File: config.mk
export PLATFORM = asap7
export DESIGN_NAME = tut4_verilog_regincr_reg_incr_pipe
export DESIGN_NICKNAME = d
export VERILOG_FILES = /design/src/rtl/tut4_verilog_regincr_reg_incr_pipe.sv
export SDC_FILE = /design/constraint.sdc
export NUM_CORES = 1
export LEC_CHECK = 0
export ABC_AREA = 1
export BUFFER_PORTS_ARGS = -buffer_cell BUFx2_ASAP7_75t_R
export CAP_MARGIN = 20
export CORE_AREA = 1 1 10 8
export CORNER = BC
export CTS_BUF_LIST = BUFx8_ASAP7_75t_R
export CTS_CLUSTER_DIAMETER = 10
export DETAILED_ROUTE_END_ITERATION = 7
export DIE_AREA = 0 0 11 9
export PLACE_DENSITY = 0.55
export SYNTH_ARGS = -nofsm -noshare
export SYNTH_HDL_FRONTEND = slang
export SYNTH_SLANG_ARGS = --single-unit
File: constraint.sdc
# times in ps, capacitances in fF
create_clock -name clk -period 200 [get_ports clk]
set_input_delay 40 -clock clk [delete_from_list [all_inputs] [get_ports clk]]
set_output_delay 40 -clock clk [all_outputs]
set_load 2 [all_outputs]
File: src/rtl/tut4_verilog_regincr_reg_incr_pipe.sv
// Elastic NSTAGES-deep registered incrementer: every stage adds INC, with val/rdy handshake and bubble collapsing.
// Define TUT4_VERILOG_REGINCR_SATURATE_EN to make each stage saturate at all-ones instead of wrapping.
module tut4_verilog_regincr_reg_incr_pipe #(
  parameter int unsigned W       = 8,
  parameter int unsigned NSTAGES = 2,
  parameter int unsigned INC     = 1
) (
  input  logic                           clk,
  input  logic                           reset_n,
  input  logic                           in_val,
  output logic                           in_rdy,
  input  logic [W-1:0]                   in_msg,
  output logic                           out_val,
  input  logic                           out_rdy,
  output logic [W-1:0]                   out_msg,
  output logic [$clog2(NSTAGES+1)-1:0]   count
);

  localparam int         N     = int'(NSTAGES);
  localparam int         CW    = $clog2(NSTAGES + 1);
  localparam logic [W:0] INC_X = (W+1)'(INC);

  // The carry out of the widened sum flags overflow past all-ones.
  function automatic logic [W-1:0] incr(input logic [W-1:0] x);
    logic [W:0] sum;
    sum = {1'b0, x} + INC_X;
`ifdef TUT4_VERILOG_REGINCR_SATURATE_EN
    return sum[W] ? '1 : sum[W-1:0];
`else
    return sum[W-1:0];
`endif
  endfunction

  logic [N-1:0]   val;
  logic [W-1:0]   data    [N];
  logic [N-1:0]   val_up;
  logic [W-1:0]   data_up [N];
  logic [N:0]     go;
  logic           in_xfer;
  logic           out_xfer;

  // go[i] is true when downstream can move or any stage from i onward is empty,
  // which is the unrolled form of go[i] = !val[i] || go[i+1].
  always_comb begin
    // NOTE: every always_comb output gets a default first so no path leaves it unassigned (no latch).
    go = '0;
    for (int i = 0; i <= N; i++) begin
      go[i] = out_rdy;
      for (int j = i; j < N; j++) begin
        if (!val[j]) go[i] = 1'b1;
      end
    end
  end

  always_comb begin
    val_up     = '0;
    val_up[0]  = in_val;
    data_up[0] = in_msg;
    for (int i = 1; i < N; i++) begin
      val_up[i]  = val[i-1];
      data_up[i] = data[i-1];
    end
  end

  assign in_rdy   = go[0];
  assign out_val  = val[N-1];
  assign out_msg  = data[N-1];
  assign in_xfer  = in_val && go[0];
  assign out_xfer = out_val && out_rdy;

  // NOTE: state registers use non-blocking assignments so every stage samples the pre-edge value of its upstream.
  always_ff @(posedge clk) begin
    if (!reset_n) begin
      val <= '0;
      // NOTE: the data array is reset too, because out_msg must read 0 straight after reset.
      for (int i = 0; i < N; i++) data[i] <= '0;
    end else begin
      for (int i = 0; i < N; i++) begin
        if (go[i]) begin
          val[i]  <= val_up[i];
          data[i] <= incr(data_up[i]);
        end
      end
    end
  end

  always_ff @(posedge clk) begin
    if (!reset_n) begin
      count <= '0;
    end else begin
      case ({in_xfer, out_xfer})
        2'b10:   count <= count + CW'(1);
        2'b01:   count <= count - CW'(1);
        default: count <= count;
      endcase
    end
  end

endmodule

Word level (Yosys, flattened, before mapping)
Memories as Yosys holds them, arrays and structs flattened.
Cells that the tools add are included.
{"block": "word_totals", "register_bits": 4, "ram_bits": 16, "output_inout_bits": 12, "elab_cells": 28, "mem_count": 1}
{"block": "classes", "muxes": 13, "n_reduce_logical": 3, "add_sub_neg": 4, "bitwise_logic": 2, "n_eq_ne": 2}
{"memory": "data", "depth": 2, "word_bits": 8, "rd": 2, "rd_clocked_by_memory_dff": 0, "write_ports": 2, "line_no": "35", "source": "logic [W-1:0] data [N];"}
{"op": "$add A8 B1 Y8 const B", "n": 2}
{"op": "$mux W8", "n": 2}
{"op": "$mux W1", "n": 10}
{"op": "$pmux W2 S2", "n": 1}
{"op": "$add A2 B1 Y2 const B", "n": 1}
{"op": "$eq A2 B1 Y1 const B", "n": 1}
{"op": "$eq A2 B2 Y1 const B", "n": 1}
{"op": "$logic_and A1 B1 Y1", "n": 2}
{"op": "$or A1 B1 Y1", "n": 2}
{"op": "$reduce_bool A2 Y1", "n": 1}
{"op": "$sub A2 B1 Y2 const B", "n": 1}

Logic depth before layout (Yosys ltp)
Gate-level depths: netlist of the first run.
{"block": "depth", "ltp_word": 6, "mapped_depth": 7}

Worst setup path after synthesis of the first run
OpenSTA, ideal clock, no wires.
{"block": "synth_timing", "path_kind": "register to register", "from": "memory data[0][0]", "to": "memory data[1][5] (netlist: data[0][13])", "setup_ps": 15.1, "stages_incl_launch_ff": 6, "required_ps": 184.9, "t_arrival_ps": 128.4, "path_slack_ps": 56.5, "path_cell_list": "DFFHQNx1 > NOR2x2 > NAND2x1 > NOR2x1 > XOR2x2 > OAI21x1"}
{"item": "start, declared", "line_no": "35"}

Final worst setup path of the first run
{"block": "layout_timing", "from": "register val[1]", "to": "output port in_rdy"}
{"block": "layout_between", "elab_chain_len": 1}
{"item": "start, declared", "line_no": "34", "source": "logic [N-1:0] val;"}
{"item": "start signal, assigned by index", "line_no": "80", "source": "val[i] <= val_up[i];"}
{"item": "$mux W1", "line_no": "50", "source": "if (!val[j]) go[i] = 1'b1;"}
{"item": "end, declared", "line_no": "11", "source": "output logic in_rdy,"}
Every way passes these cells.

==> impl_metrics.sql, run 1 <==
INSERT INTO impl_metrics (metric_group, metric, value, unit) VALUES
('layout', 'insertedDiodeCount', '0', ''),
('sta', 'worstMarginPinSlew', '50.8', 'ps'),
('logic_synthesis', 'yosys.area_share.adder', '0', '%'),
('floorplan', 'total_core_area', '60.5', 'µm²'),
('floorplan', 'io_pins', '24', ''),
('logic_synthesis', 'synth_cells', '133', ''),
('logic_synthesis', 'synth_top_area_share', '34.1', '%'),
('sta', 'fin_setup_tns', '0', 'ps'),
('min_path', 'min_from', 'in_msg[0]', ''),
('logic_synthesis', 'synth_flop_cell', 'DFFHQNx1_ASAP7_75t_R', ''),
('global_routing', 'globalRoute.totalOverflow', '0', ''),
('floorplan', 'rows', '25', ''),
('critical_path', 'r2r_slack', '53', 'ps'),
('sta', 'maxSlewViolCount', '0', ''),
('sta', 'post-route-worst-setup-slack', '13.5', 'ps'),
('sta', 'grt_setup_unrepaired', 'false', ''),
('critical_path', 'critical_path_required', '160', 'ps'),
('layout', 'fraction_of_final_layout_cells_sized_beyond_drive_strength_1', '37.3', '%'),
('sta', 'clock.fmax', '5360', 'MHz'),
('logic_synthesis', 'synthTopCellsByCount', '20 x DFFHQNx1_ASAP7_75t_R, 18 x INVx1_ASAP7_75t_R, 17 x NAND2x1_ASAP7_75t_R, 10 x OAI21x1_ASAP7_75t_R, 9 x NOR2x1_ASAP7_75t_R', ''),
('global_routing', 'm2_layer_usage_reported_by_global_route', '8.29', '%'),
('placement', 'place_area', '19.3', 'µm²'),
('logic_synthesis', 'yosysTopAreaCell', 'DFFHQNx1_ASAP7_75t_R', ''),
('logic_synthesis', 'syn-cell-area', '17.1', 'µm²'),
('critical_path', 'critPathLaunchType', 'flop', ''),
('critical_path', 'crit-reg2reg-launch', 'val[1]', ''),
('logic_synthesis', 'synth_xor_xnor_area_share', '9.39', '%'),
('power_and_ir_drop', 'power.clock.fraction', '36.3', '%'),
('logic_synthesis', 'yosys_warnings', '1', ''),
('logic_synthesis', 'yosys.area_share.simple', '24.9', '%'),
('clock_tree', 'htree_levels', '1', ''),
('clock_tree', 'cts.repair_timing.setup_buffer_count', '0', ''),
('logic_synthesis', 'async_reset_ff_share', '0', '%'),
('layout', 'area.sequential', '5.83', 'µm²'),
('logic_synthesis', 'synth_fp_nets', '145', ''),
('critical_path', 'crit_type', 'reg2out', ''),
('global_routing', 'grt.m4_usage', '1.09', '%'),
('layout', 'finalInstanceArea', '20.0', 'µm²'),
('logic_synthesis', 'yosys_register_bits', '20', ''),
('logic_synthesis', 'netlist_top_cells_area', 'DFFHQNx1_ASAP7_75t_R 34%, NAND2x1_ASAP7_75t_R 8.7%, OAI22x1_ASAP7_75t_R 6.8%', ''),
('power_and_ir_drop', 'switching_power', '0.102', 'mW'),
('clock_tree', 'root_buffer', 'BUFx8_ASAP7_75t_R', ''),
('logic_synthesis', 'dominant_combinational_cell_family_by_area_after_synthesis', 'simple AND/OR/NAND/NOR gates', ''),
('detailed_routing', 'via_count', '1004', ''),
('global_routing', 'grt_max_degree', '12', ''),
('placement', 'finalWeightedCongestion', '0.499', ''),
('power_and_ir_drop', 'internal-power', '0.290', 'mW'),
('logic_synthesis', 'post_synthesis_sequential_area_ratio', '34.1', '%'),
('logic_synthesis', 'yosysMostFrequentCell', 'DFFHQNx1_ASAP7_75t_R', ''),
('global_routing', 'gr-usage-m3', '6.43', '%'),
('detailed_routing', 'route.final.wire_length', '265', 'µm'),
('power_and_ir_drop', 'power.static_leakage', '11.5', 'nW'),
('clock_tree', 'cts-root-to-sink-buffers', '2', ''),
('clock_tree', 'cts.sinks', '20', ''),
('clock_tree', 'count_of_hold_buffers_inserted_by_post_cts_repair', '0', ''),
('logic_synthesis', 'synth_compound_area_share', '19.6', '%'),
('power_and_ir_drop', 'power-per-cell-area', '19500', 'nW/µm²'),
('critical_path', 'r2r_end', 'data[0][4]', ''),
('outcome', 'run_status', 'complete, no violations', ''),
('placement', 'port_buffers', '23', ''),
('job', 'timing.max_cap.violations', '0', ''),
('clock_tree', 'insertion_delay', '34', 'ps'),
('layout', 'area.growth.synth_to_final', '17.3', '%'),
('detailed_routing', 'ant_nets', '0', ''),
('detailed_routing', 'wl_per_cell', '1.33', 'µm'),
('layout', 'multi_input_area', '9.21', 'µm²'),
('power_and_ir_drop', 'vdd_ir_drop_max', '0.00322', 'V'),
('global_routing', 'first_global_vias', '1028', ''),
('critical_path', 'worst-r2r-cell-count', '4', ''),
('power_and_ir_drop', 'netSwitchingFraction', '26.0', '%'),
('placement', 'detailed_place_hpwl', '226', 'µm');
==> power groups by stage <==
stage          Combinational (mW)  Clock (mW)  Sequential (mW)
4_1_cts                    0.0755       0.144            0.175
5_1_grt                    0.0783       0.148            0.176
3_3_place_gp               0.0746           0            0.179
6_report                   0.0746       0.142            0.175
2_1_floorplan              0.0637           0            0.177
3_5_place_dp               0.0753           0            0.179
==> sequential cells by signal, indices dropped and copies added, names as in the netlist <==
signal and count:
val 2, count 2, data 16
==> cell usage in the layout (no fill, tap or decap), drive strengths merged, types with 3 or more instances in the layout <==
cell     n
NOR2    12
OAI22    8
XOR2     6
AND2     4
DFFHQN  20
AOI21    4
INV     24
NAND2   18
XNOR2    4
OAI21   10
BUF     27
AND3     3
==> cell families after synthesis <==
kind of cell,count (synthesis)
AOI/OAI and AO/OA,27
xor gates and xnor gates,10
buffers and inverters,34
DFF,20
and+or+nand+nor,42
==> per-stage QoR <==
step / hold WS (ps) / utilization [%] / instances
6_report: 16.0 / 33.1 / 200
5_1_grt: 15.8 / 33.1 / 200
2_1_floorplan: 34.8 / - / 133
4_1_cts: 15.7 / 33.1 / 200
3_5_place_dp: 36.0 / 32.0 / 196
3_3_place_gp: 36.4 / 32.0 / 196
==> per-layer routing <==
metal	vias to the layer above	part of all wire, %	routed length (µm)
M7	-	0	0
M3	29	43	114
M2	524	47	124
M5	0	4.2	11
M6	0	0	0
M1	440	-	-
M4	11	5.7	15
==> worst max path at each step <==
stage	from	cells past startpoint	to
floorplan	data[0][0]	5	data[0][13]
global placement	out_rdy	5	data[0][5]
detailed placement	out_rdy	5	data[0][5]
CTS	val[1]	3	in_rdy
global route	val[1]	3	in_rdy
finish	val[1]	3	in_rdy
==> layout make-up <==
type | instances | share of cell area (%)
multi-input cells | 79 | 46.0
flip-flops and latches | 20 | 29.1
repair buffers | 23 | 8.36
well taps | 50 | 7.27
inverters | 24 | 5.82
clock buffers | 4 | 3.49
==> critical path, stage by stage (launching register included) <==
cell                  delay (ps)
DFFHQNx1_ASAP7_75t_R          57
NOR3x2_ASAP7_75t_R            27
INVx3_ASAP7_75t_R             11
BUFx2_ASAP7_75t_R             16
(Power assumes the default switching activity.)
==> run 2: changes to the inputs <==
--- a/config.mk
+++ b/config.mk
@@ -8,13 +8,15 @@
 export ABC_AREA = 1
 export BUFFER_PORTS_ARGS = -buffer_cell BUFx2_ASAP7_75t_R
 export CAP_MARGIN = 20
+export CELL_PAD_IN_SITES_DETAIL_PLACEMENT = 2
+export CELL_PAD_IN_SITES_GLOBAL_PLACEMENT = 2
 export CORE_AREA = 1 1 10 8
 export CORNER = BC
 export CTS_BUF_LIST = BUFx8_ASAP7_75t_R
 export CTS_CLUSTER_DIAMETER = 10
 export DETAILED_ROUTE_END_ITERATION = 7
 export DIE_AREA = 0 0 11 9
-export PLACE_DENSITY = 0.55
+export PLACE_DENSITY = 0.74
 export SYNTH_ARGS = -nofsm -noshare
 export SYNTH_HDL_FRONTEND = slang
 export SYNTH_SLANG_ARGS = --single-unit
==> run 2 against run 1 <==
Worst setup slack worse by 2.1 ps. Register-to-register slack got worse by 2 ps. Critical path depth is the same. Final area decreased by 0.87%. Hold slack improved by 1.9 ps. Clock-buffer cell count fell by 1. Die area is the same. Global-route usage rose by 0.28 points. Utilization is 0.29 points lower. Power down 6.8%. Routed wire length rose by 9.4%. Clock power decreased by 19%.
==> impl_metrics.sql, run 2 (synthesized netlist as in run 1, its figures left out) <==
INSERT INTO impl_metrics (metric_group, metric, value, unit) VALUES
('placement', 'finalWeightedCongestion', '0.525', ''),
('clock_tree', 'cts.sinks', '20', ''),
('critical_path', 'worst_setup_path_endpoint', 'in_rdy', ''),
('critical_path', 'critical_path.startpoint', 'val[1]', ''),
('layout', 'commonest_non_fill_non_tap_cells_in_the_layout', '23 x BUFx2_ASAP7_75t_R, 20 x DFFHQNx1_ASAP7_75t_R, 18 x INVx1_ASAP7_75t_R, 17 x NAND2x1_ASAP7_75t_R, 10 x OAI21x1_ASAP7_75t_R', ''),
('global_routing', 'm2_layer_usage_reported_by_global_route', '8.31', '%'),
('critical_path', 'critical_path_required', '160', 'ps'),
('layout', 'insertedDiodeCount', '0', ''),
('sta', 'setup_viol_count_final', '0', ''),
('floorplan', 'die_h', '9', 'µm'),
('clock_tree', 'htree_levels', '1', ''),
('outcome', 'run_status', 'complete, no violations', ''),
('placement', 'post-place-cells', '196', ''),
('floorplan', 'total_core_area', '60.5', 'µm²'),
('detailed_routing', 'm3_wirelength', '132', 'µm'),
('sta', 'skew', '1.62', 'ps'),
('critical_path', 'worst-r2r-cell-count', '4', ''),
('global_routing', 'gr-usage-m3', '7.24', '%'),
('sta', 'timing.final.crit_period', '189', 'ps'),
('sta', 'max_slew_margin', '83.8', '%'),
('detailed_routing', 'via_count', '1029', ''),
('clock_tree', 'root_buffer', 'BUFx8_ASAP7_75t_R', ''),
('placement', 'detailed_place_hpwl', '256', 'µm'),
('layout', 'largest_register_ffs', '16', ''),
('layout', 'reg_top3', 'data (16), count (2), val (2)', ''),
('floorplan', 'die_width', '11', 'µm'),
('power_and_ir_drop', 'power.static_leakage', '11.4', 'nW'),
('global_routing', 'globalRoute.totalOverflow', '0', ''),
('detailed_routing', 'm4_wirelength', '16', 'µm'),
('sta', 'fin_setup_tns', '0', 'ps'),
('critical_path', 'crit_type', 'reg2out', ''),
('layout', 'finish.cell_count_without_fillers', '199', ''),
('power_and_ir_drop', 'vdd_ir_drop_max', '0.00372', 'V'),
('clock_tree', 'count_of_hold_buffers_inserted_by_post_cts_repair', '0', ''),
('sta', 'clock.fmax', '5300', 'MHz'),
('sta', 'worstMarginPinSlew', '52.0', 'ps'),
('clock_tree', 'cts-root-to-sink-buffers', '2', ''),
('clock_tree', 'tritoncts', 'built', ''),
('global_routing', 'top_usage_layer', 'M2', ''),
('global_routing', 'first_pass_grt_wire_length', '481', 'µm'),
('critical_path', 'timing.critical_path.arrival', '149', 'ps'),
('clock_tree', 'post_cts_resized', '0', ''),
('placement', 'preCtsSetupSlack', '45.5', 'ps'),
('sta', 'maxSlewViolCount', '0', ''),
('critical_path', 'crit-reg2reg-launch', 'val[1]', ''),
('critical_path', 'r2r_slack', '51', 'ps'),
('detailed_routing', 'wl_per_cell', '1.46', 'µm'),
('detailed_routing', 'post-route-drc-count', '0', ''),
('critical_path', 'category_of_the_worst_setup_path_capture_point', 'output pin', ''),
('job', 'timing.max_cap.violations', '0', ''),
('layout', 'final_nets', '163', ''),
('placement', 'port_buffers', '23', ''),
('detailed_routing', 'ant_nets', '0', ''),
('clock_tree', 'clk_transition_reported_paths', '12', 'ps'),
('clock_tree', 'cts_made_buffers', '3', ''),
('clock_tree', 'insertion_delay', '34', 'ps'),
('sta', 'grt_setup_unrepaired', 'false', ''),
('floorplan', 'io_pins', '24', ''),
('detailed_routing', 'drtPass1Iterations', '2', ''),
('sta', 'timing.hold.ws', '17.9', 'ps'),
('layout', 'finalInstanceArea', '19.9', 'µm²'),
('placement', 'place_area', '19.3', 'µm²'),
('sta', 'finalHoldViolations', '0', ''),
('critical_path', 'worst-path-max-fanout', '5', ''),
('floorplan', 'start_util', '28.2', '%'),
('clock_tree', 'cts.repair_timing.setup_buffer_count', '0', ''),
('power_and_ir_drop', 'power-per-cell-area', '18300', 'nW/µm²'),
('global_routing', 'grt.m4_usage', '1.65', '%'),
('global_routing', 'grt_max_degree', '11', ''),
('sta', 'finalCritPeriodShare', '94.3', '%'),
('floorplan', 'full_die_area', '99.0', 'µm²'),
('floorplan', 'rows', '25', ''),
('global_routing', 'first_global_vias', '1079', ''),
('layout', 'fraction_of_final_layout_cells_sized_beyond_drive_strength_1', '36.9', '%'),
('detailed_routing', 'wl_m2', '127', 'µm'),
('detailed_routing', 'detail_route.iter0.violations', '20', ''),
('layout', 'largest_register', 'data', ''),
('detailed_routing', 'route.final.wire_length', '290', 'µm'),
('global_routing', 'all_layer_gr_usage', '3.86', '%'),
('min_path', 'hold_path_class', 'in2reg', ''),
('layout', 'area.growth.synth_to_final', '16.3', '%'),
('sta', 'post-route-worst-setup-slack', '11.4', 'ps'),
('layout', 'commonest_non_fill_non_tap_cell_in_the_layout', 'BUFx2_ASAP7_75t_R', ''),
('layout', 'fill_cells', '354', ''),
('detailed_routing', 'vias_per_cell', '5.17', ''),
('critical_path', 'r2r_end', 'data[0][5]', ''),
('critical_path', 'critPathLaunchType', 'flop', '');
run 2: cell count changes in the layout (fill, tap and decap cells not counted):
cell,delta
BUFx8_ASAP7_75t_R,-1
run 2: how the worst min path moves through the flow:
stage | slack (ps) | endpoint | from | depth (start not counted)
after floorplan | 35 | data[0][0] | in_msg[0] | 1
after global placement | 36 | data[0][10] | data[0][10] | 1
after CTS | 18 | data[0][0] | in_msg[0] | 2
after detailed placement | 36 | data[0][11] | data[0][11] | 1
final | 18 | data[0][0] | in_msg[0] | 2
after global routing | 18 | data[0][0] | in_msg[0] | 2
run 2: power breakdown:
part / switching (mW) / internal (mW)
Clock: 0.0465 / 0.0682
Combinational: 0.0394 / 0.0357
Sequential: 0.0112 / 0.164
Total: 0.0971 / 0.267
run 2: critical path: stages (launching register included):
cell,delay (ps)
DFFHQNx1_ASAP7_75t_R,57
NOR3x2_ASAP7_75t_R,28
INVx3_ASAP7_75t_R,11
BUFx2_ASAP7_75t_R,16
run 2: layout make-up:
class / count / area (µm²) / area share, %
inverters: 24 / 1.17 / 5.87
flip-flops and latches: 20 / 5.83 / 29.3
clock buffers: 3 / 0.525 / 2.64
repair buffers: 23 / 1.68 / 8.44
multi-input cells: 79 / 9.21 / 46.4
well taps: 50 / 1.46 / 7.34
run 2: per-stage QoR:
| step | power [mW] | utilization [%] |
|---|---|---|
| detailed placement | 0.255 | 32.0 |
| global placement | 0.253 | 32.0 |
| CTS | 0.368 | 32.8 |
| floorplan | 0.240 | - |
| global route | 0.374 | 32.8 |
| finish | 0.365 | 32.8 |
run 2: layer usage:
| metal | vias up | part of all wire, % |
|---|---|---|
| M1 | 439 | - |
| M7 | - | 0 |
| M3 | 30 | 46 |
| M6 | 0 | 0 |
| M2 | 548 | 44 |
| M5 | 0 | 4.8 |
| M4 | 12 | 5.5 |
==> run 3: changes to the inputs <==
--- a/config.mk
+++ b/config.mk
@@ -10,13 +10,13 @@
 export CAP_MARGIN = 20
 export CELL_PAD_IN_SITES_DETAIL_PLACEMENT = 2
 export CELL_PAD_IN_SITES_GLOBAL_PLACEMENT = 2
-export CORE_AREA = 1 1 10 8
+export CORE_AREA = 1 1 8.7 7
 export CORNER = BC
 export CTS_BUF_LIST = BUFx8_ASAP7_75t_R
 export CTS_CLUSTER_DIAMETER = 10
 export DETAILED_ROUTE_END_ITERATION = 7
-export DIE_AREA = 0 0 11 9
-export PLACE_DENSITY = 0.74
+export DIE_AREA = 0 0 9.7 8
+export PLACE_DENSITY = 0.93
 export SYNTH_ARGS = -nofsm -noshare
 export SYNTH_HDL_FRONTEND = slang
 export SYNTH_SLANG_ARGS = --single-unit
==> run 3 against run 2 <==
Register-to-register slack barely moved. Clock-buffer cell count is the same. Critical path depth stayed put. Non-clock buffer count did not move. Critical endpoint unchanged. Sequential share of layout area grew 0.35 points. Largest power group unchanged. Final cell count fell by 4.0%. First-iteration DRC count fell by 60%. Routed wire length up 2.4%.
==> impl_metrics.sql, run 3 (synthesized netlist as in run 1, its figures left out) <==
INSERT INTO impl_metrics (metric_group, metric, value, unit) VALUES
('outcome', 'run_status', 'complete, no violations', ''),
('sta', 'max_slew_margin', '84.1', '%'),
('floorplan', 'io_pins', '24', ''),
('critical_path', 'critPathLaunchType', 'flop', ''),
('detailed_routing', 'detail_route.iter0.violations', '8', ''),
('critical_path', 'critical_path.max_stage_delay', '57', 'ps'),
('sta', 'finalHoldViolations', '0', ''),
('clock_tree', 'cts-root-to-sink-buffers', '2', ''),
('clock_tree', 'count_of_hold_buffers_inserted_by_post_cts_repair', '0', ''),
('global_routing', 'first_pass_grt_wire_length', '516', 'µm'),
('layout', 'finish.cell_count_without_fillers', '191', ''),
('layout', 'multi_input_area', '9.21', 'µm²'),
('critical_path', 'cpMaxStageDelayCell', 'DFFHQNx1_ASAP7_75t_R', ''),
('sta', 'worstMarginPinSlew', '51.0', 'ps'),
('layout', 'final_nets', '163', ''),
('clock_tree', 'clk_transition_reported_paths', '11', 'ps'),
('detailed_routing', 'post-route-drc-count', '0', ''),
('floorplan', 'start_util', '39.3', '%'),
('detailed_routing', 'vias_per_cell', '5.40', ''),
('placement', 'post-place-cells', '188', ''),
('layout', 'fraction_of_final_layout_cells_sized_beyond_drive_strength_1', '36.9', '%'),
('global_routing', 'grt_max_degree', '11', ''),
('floorplan', 'die_width', '9.70', 'µm'),
('placement', 'port_buffers', '23', ''),
('placement', 'detailed_place_hpwl', '256', 'µm'),
('layout', 'area.growth.synth_to_final', '14.9', '%'),
('sta', 'finalCritPeriodShare', '93.3', '%'),
('clock_tree', 'insertion_delay', '34', 'ps'),
('power_and_ir_drop', 'power.static_leakage', '11.4', 'nW'),
('clock_tree', 'cts.sinks', '20', ''),
('detailed_routing', 'ant_nets', '0', ''),
('sta', 'maxSlewViolCount', '0', ''),
('critical_path', 'timing.critical_path.arrival', '147', 'ps'),
('sta', 'timing.final.crit_period', '187', 'ps'),
('sta', 'grt_setup_unrepaired', 'false', ''),
('critical_path', 'category_of_the_worst_setup_path_capture_point', 'output pin', ''),
('layout', 'largest_register', 'data', ''),
('layout', 'commonest_non_fill_non_tap_cells_in_the_layout', '23 x BUFx2_ASAP7_75t_R, 20 x DFFHQNx1_ASAP7_75t_R, 18 x INVx1_ASAP7_75t_R, 17 x NAND2x1_ASAP7_75t_R, 10 x OAI21x1_ASAP7_75t_R', ''),
('critical_path', 'timing.critical_path.max_delay_family', 'flip-flops', ''),
('critical_path', 'path_cells', 'NOR3x2, INVx3, BUFx2', ''),
('sta', 'setup_viol_count_final', '0', ''),
('critical_path', 'worst-path-max-fanout', '5', ''),
('power_and_ir_drop', 'power-per-cell-area', '18600', 'nW/µm²'),
('layout', 'area.sequential', '5.83', 'µm²'),
('detailed_routing', 'route.final.wire_length', '297', 'µm'),
('critical_path', 'crit_type', 'reg2out', ''),
('critical_path', 'critical_path_required', '160', 'ps'),
('detailed_routing', 'via_count', '1032', ''),
('min_path', 'hold_path_class', 'in2reg', ''),
('layout', 'postLayoutCoreUtil', '45.2', '%'),
('global_routing', 'globalRoute.totalOverflow', '0', ''),
('sta', 'skew', '1.37', 'ps'),
('clock_tree', 'tritoncts', 'built', ''),
('sta', 'fin_setup_tns', '0', 'ps'),
('job', 'timing.max_cap.violations', '0', ''),
('layout', 'reg_top3', 'data (16), count (2), val (2)', ''),
('detailed_routing', 'wl_per_cell', '1.55', 'µm'),
('clock_tree', 'root_buffer', 'BUFx8_ASAP7_75t_R', ''),
('placement', 'finalWeightedCongestion', '0.484', ''),
('clock_tree', 'cts.repair_timing.setup_buffer_count', '0', ''),
('layout', 'fill_cells', '285', ''),
('clock_tree', 'htree_levels', '1', ''),
('floorplan', 'die_h', '8', 'µm'),
('floorplan', 'full_die_area', '77.6', 'µm²'),
('clock_tree', 'post_cts_resized', '0', ''),
('power_and_ir_drop', 'vdd_ir_drop_max', '0.00441', 'V'),
('critical_path', 'worst-path-buf-inv', '2', ''),
('sta', 'clock.fmax', '5360', 'MHz'),
('floorplan', 'rows', '21', ''),
('floorplan', 'total_core_area', '43.5', 'µm²'),
('clock_tree', 'cts_made_buffers', '3', ''),
('layout', 'insertedDiodeCount', '0', ''),
('global_routing', 'first_global_vias', '1111', ''),
('global_routing', 'all_layer_gr_usage', '5.11', '%'),
('detailed_routing', 'drtPass1Iterations', '2', ''),
('layout', 'commonest_non_fill_non_tap_cell_in_the_layout', 'BUFx2_ASAP7_75t_R', ''),
('layout', 'largest_register_ffs', '16', '');
## run 3: cell counts in the layout (fill, tap and decap cells not counted)
No cell type changed its count.
## run 3: path summary, 6_finish.rpt
check,from,end,slack [ps],depth (start not counted)
worst max-delay path,val[1],in_rdy,13,3
worst min-delay path,in_msg[0],data[0][0],17,2
worst max register to register,data[0][0],data[0][13],51,5
worst min register to register,data[0][10],data[0][10],37,1
## run 3: stage by stage
stage / power [mW] / worst slack (ps) / hold slack (ps) / area (µm²)
6_report: 0.365 / 13.4 / 17.4 / 19.6
4_1_cts: 0.367 / 13.0 / 17.3 / 19.6
3_5_place_dp: 0.255 / 47.4 / 36.5 / 19.1
2_1_floorplan: 0.240 / 56.5 / 34.8 / 17.1
5_1_grt: 0.375 / 8.63 / 17.1 / 19.6
3_3_place_gp: 0.253 / 49.1 / 36.1 / 19.1
## run 3: layer usage
metal	vias up	global-route usage (%)	wire [µm]
M7	-	0	0
M6	0	0	0
M5	0	1.88	11
M4	14	1.78	16
M3	31	10.8	145
M2	548	10.4	124
M1	439	-	-
## run 3: area by class of cell
class / instances / share of cell area, %
Clock buffer: 3 / 2.67
Inverter: 24 / 5.94
Multi-Input combinational cell: 79 / 46.9
Sequential cell: 20 / 29.7
Tap cell: 42 / 6.24
Timing Repair Buffer: 23 / 8.54
## run 3: power breakdown
group          total (mW)  leakage, nW  switching, mW  internal (mW)
clock network       0.115        0.457         0.0465         0.0682
logic              0.0754         7.69         0.0397         0.0357
registers           0.175         3.21         0.0114          0.164
## run 3: worst reg2reg max path, delay by kind of cell (launching register included)
family | cells | stage delay [ps]
AOI/OAI and AO/OA | 1 | 8
xor gates and xnor gates | 1 | 24
DFF | 1 | 52
and+or+nand+nor | 3 | 57
